**config.mk**
```make
export PLATFORM = asap7
export DESIGN_NAME = line_buffer_3row_flat
export DESIGN_NICKNAME = d
export VERILOG_FILES = /design/src/rtl/filter_pkg.sv /design/src/rtl/line_buffer_3row_if.sv /design/src/rtl/line_delay.sv /design/src/rtl/line_buffer_3row.sv /design/src/flat_wrapper.sv
export SDC_FILE = /design/constraint.sdc
export NUM_CORES = 2
export LEC_CHECK = 0
export BUFFER_PORTS_ARGS = -buffer_cell BUFx4_ASAP7_75t_R
export CAP_MARGIN = 20
export CORE_MARGIN = 2.5
export CORE_UTILIZATION = 27
export CORNER = TC
export CTS_BUF_LIST = BUFx16f_ASAP7_75t_R
export CTS_CLUSTER_SIZE = 14
export DETAILED_ROUTE_END_ITERATION = 10
export SETUP_SLACK_MARGIN = 10.0
export SYNTH_ARGS = -nofsm -noshare
export SYNTH_HDL_FRONTEND = slang
export SYNTH_SLANG_ARGS = --single-unit
```
**constraint.sdc**
```tcl
# times in ps, capacitances in fF
create_clock -name clk -period 565 [get_ports clk]
set_clock_uncertainty 20 [all_clocks]
set_input_delay 56.5 -clock clk [delete_from_list [all_inputs] [get_ports clk]]
set_output_delay 56.5 -clock clk [all_outputs]
set_load 0.5 [all_outputs]
```
**src/rtl/filter_pkg.sv**
```systemverilog
// Shared definitions for the 3x3 max/min filter datapath (line buffer and compare window).
// Holds the default pixel geometry, the lane ordering of a packed column and clogb2.
// No logic; imported by every filter block.
package filter_pkg;

   localparam int PIXEL_WIDTH_DEF = 14;
   localparam int LINE_NUM_DEF    = 3;

   // Lane positions inside a packed column: lane k occupies [k*PW +: PW].
   localparam int LANE_CUR   = 0;
   localparam int LANE_PREV1 = 1;
   localparam int LANE_PREV2 = 2;

   // Number of bits needed to hold 'value' (minimum 1).
   function automatic int clogb2(input int value);
      int v;
      int n;
      v = value;
      n = 0;
      while (v > 0) begin
         n = n + 1;
         v = v >> 1;
      end
      if (n == 0) begin
         n = 1;
      end
      return n;
   endfunction

endpackage

```
**src/rtl/line_buffer_3row_if.sv**
```systemverilog
// Pixel-in / column-out stream bundle between a raster source, the line buffer and the 3x3 window.
// Wires only, no latency.
// No backpressure: the valid strobes qualify data, and the source stalls by dropping din_valid.
interface line_buffer_3row_if #(
   parameter int PIXEL_WIDTH = 14,
   parameter int LINE_NUM    = 3
);
   logic                            sof;
   logic [PIXEL_WIDTH-1:0]          data_in;
   logic                            din_valid;
   logic [PIXEL_WIDTH*LINE_NUM-1:0] data_out;
   logic                            dout_valid;

   modport master (
      output sof, data_in, din_valid,
      input  data_out, dout_valid
   );

   modport slave (
      input  sof, data_in, din_valid,
      output data_out, dout_valid
   );
endinterface

```
**src/rtl/line_delay.sv**
```systemverilog
// One image row of pixel storage, addressed by column (LUT RAM).
// Asynchronous read, write on the clock edge when en is high, so a read sees the old word.
// No backpressure; en gates the write.
module line_delay #(
   parameter int DEPTH = 128,
   parameter int WIDTH = 14,
   parameter int AW    = 7
) (
   input  logic             clk,
   input  logic             en,
   input  logic [AW-1:0]    addr,
   input  logic [WIDTH-1:0] din,
   output logic [WIDTH-1:0] dout
);

   logic [WIDTH-1:0] mem [DEPTH];

   assign dout = mem[addr];

   // Store the incoming pixel at its column; contents are never reset.
   always_ff @(posedge clk) begin
      if (en) begin
         mem[addr] <= din;
      end
   end

endmodule

```
**src/rtl/line_buffer_3row.sv**
```systemverilog
// Raster pixel stream in, vertically aligned 3-pixel column (rows r, r-1, r-2) out.
// Latency 1 cycle from accepted pixel to column; optional BORDER_REPLICATE_EN also emits rows 0/1.
// No backpressure; nothing advances while din_valid is low and data_out then holds.
module line_buffer_3row
   import filter_pkg::*;
#(
   parameter int LINE_NUM     = LINE_NUM_DEF,
   parameter int PIXEL_WIDTH  = PIXEL_WIDTH_DEF,
   parameter int IMAGE_WIDTH  = 128,
   parameter int IMAGE_HEIGHT = 128
) (
   input logic               clk,
   input logic               arstn,
   line_buffer_3row_if.slave px
);

   localparam int PW = PIXEL_WIDTH;
   localparam int CW = clogb2(IMAGE_WIDTH - 1);
   localparam int RW = clogb2(IMAGE_HEIGHT - 1);

   logic [CW-1:0]          col_cnt;
   logic [RW-1:0]          row_cnt;
   logic [CW-1:0]          cur_col;
   logic [RW-1:0]          cur_row;
   logic [PW-1:0]          prev1;
   logic [PW-1:0]          prev2;
   logic [PW*LINE_NUM-1:0] col_dat;
   logic                   col_vld;

   // An accepted sof forces this pixel to the frame origin whatever the counters say.
   always_comb begin
      cur_col = col_cnt;
      cur_row = row_cnt;
      if (px.sof) begin
         cur_col = '0;
         cur_row = '0;
      end
   end

   // Raster position of the next pixel, advanced only on accepted pixels.
   always_ff @(posedge clk or negedge arstn) begin
      if (!arstn) begin
         col_cnt <= '0;
         row_cnt <= '0;
      end else if (px.din_valid) begin
         if (cur_col == CW'(IMAGE_WIDTH - 1)) begin
            col_cnt <= '0;
            if (cur_row == RW'(IMAGE_HEIGHT - 1)) begin
               row_cnt <= '0;
            end else begin
               row_cnt <= cur_row + RW'(1);
            end
         end else begin
            col_cnt <= cur_col + CW'(1);
            row_cnt <= cur_row;
         end
      end
   end

   // stage0 holds row r-1 and takes the new pixel; stage1 holds row r-2 and takes stage0's old word.
   line_delay #(.DEPTH(IMAGE_WIDTH), .WIDTH(PW), .AW(CW)) u_stage0 (
      .clk  (clk),
      .en   (px.din_valid),
      .addr (cur_col),
      .din  (px.data_in),
      .dout (prev1)
   );

   line_delay #(.DEPTH(IMAGE_WIDTH), .WIDTH(PW), .AW(CW)) u_stage1 (
      .clk  (clk),
      .en   (px.din_valid),
      .addr (cur_col),
      .din  (prev1),
      .dout (prev2)
   );

   // Assemble the column; the two stored rows only belong to this frame from row 2 onward.
   always_comb begin
      col_dat = '0;
      col_dat[LANE_CUR*PW   +: PW] = px.data_in;
      col_dat[LANE_PREV1*PW +: PW] = prev1;
      col_dat[LANE_PREV2*PW +: PW] = prev2;
      col_vld = (cur_row >= RW'(2));
`ifdef BORDER_REPLICATE_EN
      // Top border: missing rows are copied from the nearest real row of this frame.
      if (cur_row == RW'(0)) begin
         col_dat[LANE_PREV1*PW +: PW] = px.data_in;
         col_dat[LANE_PREV2*PW +: PW] = px.data_in;
      end else if (cur_row == RW'(1)) begin
         col_dat[LANE_PREV2*PW +: PW] = prev1;
      end
      col_vld = 1'b1;
`endif
   end

   // Output register: capture on accepted pixels, hold data and drop valid otherwise.
   always_ff @(posedge clk or negedge arstn) begin
      if (!arstn) begin
         px.data_out   <= '0;
         px.dout_valid <= 1'b0;
      end else if (px.din_valid) begin
         px.data_out   <= col_dat;
         px.dout_valid <= col_vld;
      end else begin
         px.dout_valid <= 1'b0;
      end
   end

endmodule

```
**src/flat_wrapper.sv**
```systemverilog
// flat-port wrapper written by rule: the top's interface ports become plain ports
module line_buffer_3row_flat import filter_pkg::*;
#(
   parameter int LINE_NUM     = LINE_NUM_DEF,
   parameter int PIXEL_WIDTH  = PIXEL_WIDTH_DEF,
   parameter int IMAGE_WIDTH  = 128,
   parameter int IMAGE_HEIGHT = 128
)
  (clk, arstn, px_sof, px_data_in, px_din_valid, px_data_out, px_dout_valid);
  line_buffer_3row_if #(.PIXEL_WIDTH(PIXEL_WIDTH), .LINE_NUM(LINE_NUM)) px_i ();
  input logic clk;
  input logic arstn;
  input wire logic [$bits(px_i.sof)-1:0] px_sof;
  input wire logic [$bits(px_i.data_in)-1:0] px_data_in;
  input wire logic [$bits(px_i.din_valid)-1:0] px_din_valid;
  output wire logic [$bits(px_i.data_out)-1:0] px_data_out;
  output wire logic [$bits(px_i.dout_valid)-1:0] px_dout_valid;
  assign px_i.sof = px_sof;
  assign px_i.data_in = px_data_in;
  assign px_i.din_valid = px_din_valid;
  assign px_data_out = px_i.data_out;
  assign px_dout_valid = px_i.dout_valid;
  line_buffer_3row #(.LINE_NUM(LINE_NUM), .PIXEL_WIDTH(PIXEL_WIDTH), .IMAGE_WIDTH(IMAGE_WIDTH), .IMAGE_HEIGHT(IMAGE_HEIGHT)) u_core (.clk(clk), .arstn(arstn), .px(px_i));
endmodule
```
==> results.yml <==
run_status:
  status: "finished, violations left"
  violations: "slew limit, setup timing"
power:
  ir_drop_mv: 3.91
  powerDensity_nw_per_um2: 7170
  leakagePower_uw: 2.79
  power.total_uw: 18900
synthesis:
  syn_area_sq_um: 2460
  synth_cell_types: 50
  synth_warnings: 2
  ys_seq_area_share_pct: 43.4
  postSynthAreaPerCell_sq_um: 0.132
  synth-async-reset-ratio_pct: 1.57
  synth_seq_cells: 3641
  synthCells: 18700
  synth-main-ff-cell: "DFFHQNx1"
layout:
  area_delta_synth_final_pct: 7.57
  final_common_cell: "AO21x1"
  layout_common_cells: "AO21x1, DFFHQNx1, NOR2x1"
  final_nets: 18700
  utilization_pct: 29.2
  final_layout_size_suffix_gt1_share_pct: 27.9
  fin_cells: 19900
  antenna_cells: 0
  fin_area_sq_um: 2640
routing:
  wl_per_cell_um: 3.84
  vias: 180000
  routed_wl_um: 76600
  drc: 0
  vias_per_cell: 9.02
  ant_nets: 0
  drt_pre_antenna_iters: 5
  drtIter0Drc: 4366
worst_setup_path:
  worstSetupEndpoint: "u_core.u_stage1.mem[28][10]"
  end_kind: "register"
  rrSetupSlack_ps: -41
  reg2reg_depth: 14
  rr_endpoint: "u_core.u_stage1.mem[28][10]"
  cp.required_ps: 656
  worst-setup-path-type: "register to register"
  reg2reg_from: "u_core.col_cnt[0]"
  setup.worst_path.start: "u_core.col_cnt[0]"
  critPathLaunchType: "register"
  arrival_ps: 697
  path_max_fanout: 45
global_route:
  grt_max_degree: 139
  grt_pass1_vias: 148000
  grt_pass1_wl_um: 104000
  track_usage_pct: 8.56
  grt_overflow_total: 0
sta:
  setup_viol: 1443
  fin_crit_ps: 606
  fmax_ghz: 1.65
  drv_slew: 57
  worst_slack_ps: -40.9
  finalCritPeriodShare_pct: 107
  worst_pin_slew_ps: 372
  relSlewSlack_pct: -16.3
  rsz0062_at_grt: "yes"
  hold_violations: 0
place:
  dpl-instance-area_sq_um: 2520
  dpl.hpwl_um: 50800
  dp_cells: 19500
  io_buffer_count: 60
  gp_congestion: 0.602
  pre_cts_slack_ps: -46.4
clocking:
  path_clk_slew_ps: 15
  cts_sinks: 3641
  clockRootBuffer: "BUFx16f"
  h-tree-depth: 5
  clk_latency_ps: 136
  cts_tree: "built"
  clockBufferDepth: 4
  cts_buffers: 298
floorplan:
  core_sq_um: 9060
  dieArea_sq_um: 10100
  rows: 352
  initial_core_util_pct: 27.1
  pin_count: 61
  dieWidth_um: 100
  die_height_um: 100
hold_path:
  hp-class: "input port to register"
run:
  drv_cap: 0
logic make-up (layout without fill, tap and decap cells):
logic type,count (synthesis),count (layout),synth area share (%)
xor+xnor,1,1,0.00653
simple gates,5691,5691,20.3
other cells,1,57,0.00178
buf+inv,2183,2180,6.75
compound gates,7133,7133,29.5
flops,3641,3641,43.4
critical path, stage by stage, from the launching register on:
cell and delay [ps]:
DFFASRHQNx1 69, BUFx10 37, BUFx12f 23, BUFx16f 30
AND2x2 46, AO21x1 24, OA21x2 24, AO222x2 40
AO21x1 22, OA21x2 36, AOI221x1 30, BUFx10 34
BUFx6f 29, BUFx12f 16, AO21x1 22
per-stage QoR:
stage,setup TNS [ps],hold WS (ps)
3_5_place_dp,-25125,43.9
2_1_floorplan,0,15.3
5_1_grt,-18469,8.29
4_1_cts,0,1.60
6_report,-23260,12.4
3_3_place_gp,-44484,44.1
Yosys cell counts (7+ instances only):
cell,number,area [sq um]
OAI22x1,13,1.90
OA33x2,34,4.96
AO222x2,54,9.45
AO22x1,116,15.2
AOI211x1,139,24.3
OA211x2,332,38.7
AND4x1,9,0.919
AO221x1,264,38.5
OA31x2,24,5.25
AO21x2,15,1.53
AND2x2,1251,109
BUFx6f,55,8.02
OR2x2,35,3.06
OA222x2,40,7.00
AOI221x1,48,9.80
INVx1,223,9.75
DFFHQNx1,3584,1050
AO33x2,9,1.31
AO32x1,86,10.0
OA22x2,44,6.42
AO21x1,4218,369
AOI22x1,40,5.83
AO211x2,11,2.57
NOR2x1,2580,226
OR3x1,248,21.7
NAND2x1,1191,104
OAI21x1,154,18.0
OR4x1,13,1.33
AOI21x1,90,10.5
BUFx4f,36,4.20
BUFx3,425,37.2
OA21x2,1393,142
BUFx12f,7,1.84
DFFASRHQNx1,57,21.6
BUFx2,1436,105
AND3x1,345,30.2
power breakdown:
part | switching [uW] | internal (uW)
registers | 253 | 8280
clock network | 3050 | 3710
logic | 2050 | 1600
total | 5360 | 13600
sequential cells by signal, indices dropped and copies added, names as in the netlist:
name / cells
u_core.px.dout_valid: 1
u_core.u_stage1.mem: 1792
u_core.px.data_out: 42
u_core.u_stage0.mem: 1792
u_core.row_cnt: 7
u_core.col_cnt: 7
metal layers:
layer	vias up	GRT usage, %	wire length, um
M7	-	0	3
M6	2	0.0497	61
M5	22	1.23	1630
M4	956	2.98	10300
M3	12600	16.6	35100
M2	103000	20.8	29500
M1	63500	-	-
how the worst min path moves through the flow:
stage / from / endpoint / slack, ps / depth (start not counted)
2_1_floorplan: arstn / u_core.col_cnt[0] / 15 / 0
3_3_place_gp: u_core.u_stage1.mem[106][7] / u_core.u_stage1.mem[106][7] / 44 / 2
3_5_place_dp: u_core.u_stage1.mem[106][7] / u_core.u_stage1.mem[106][7] / 44 / 2
4_1_cts: px_data_in[0] / u_core.u_stage0.mem[74][0] / 2 / 5
5_1_grt: px_data_in[7] / u_core.u_stage0.mem[118][7] / 8 / 4
6_report: px_data_in[7] / u_core.u_stage0.mem[70][7] / 12 / 4
area by class of cell:
type,count,area [sq um]
well taps,1235,36.0
clock inverters,53,10.1
inverters,224,10.1
fillers,38300,6420
repair buffers,1603,196
multi-input cells,12800,1230
flip-flops and latches,3641,1070
clock buffers,300,96.2
tie cells,57,2.49
what timing repair did:
item / 4_1_cts / 5_1_grt
setup buffers: 3 / 41
hold buffers: 63 / 1
pin swaps: 5 / 43
endpoints found under the setup margin: 1148 / 1657
cloned: 1 / 15
endpoints found under the hold margin: 516 / 9
resized for setup: 25 / 140
(Power assumes the default switching activity.)
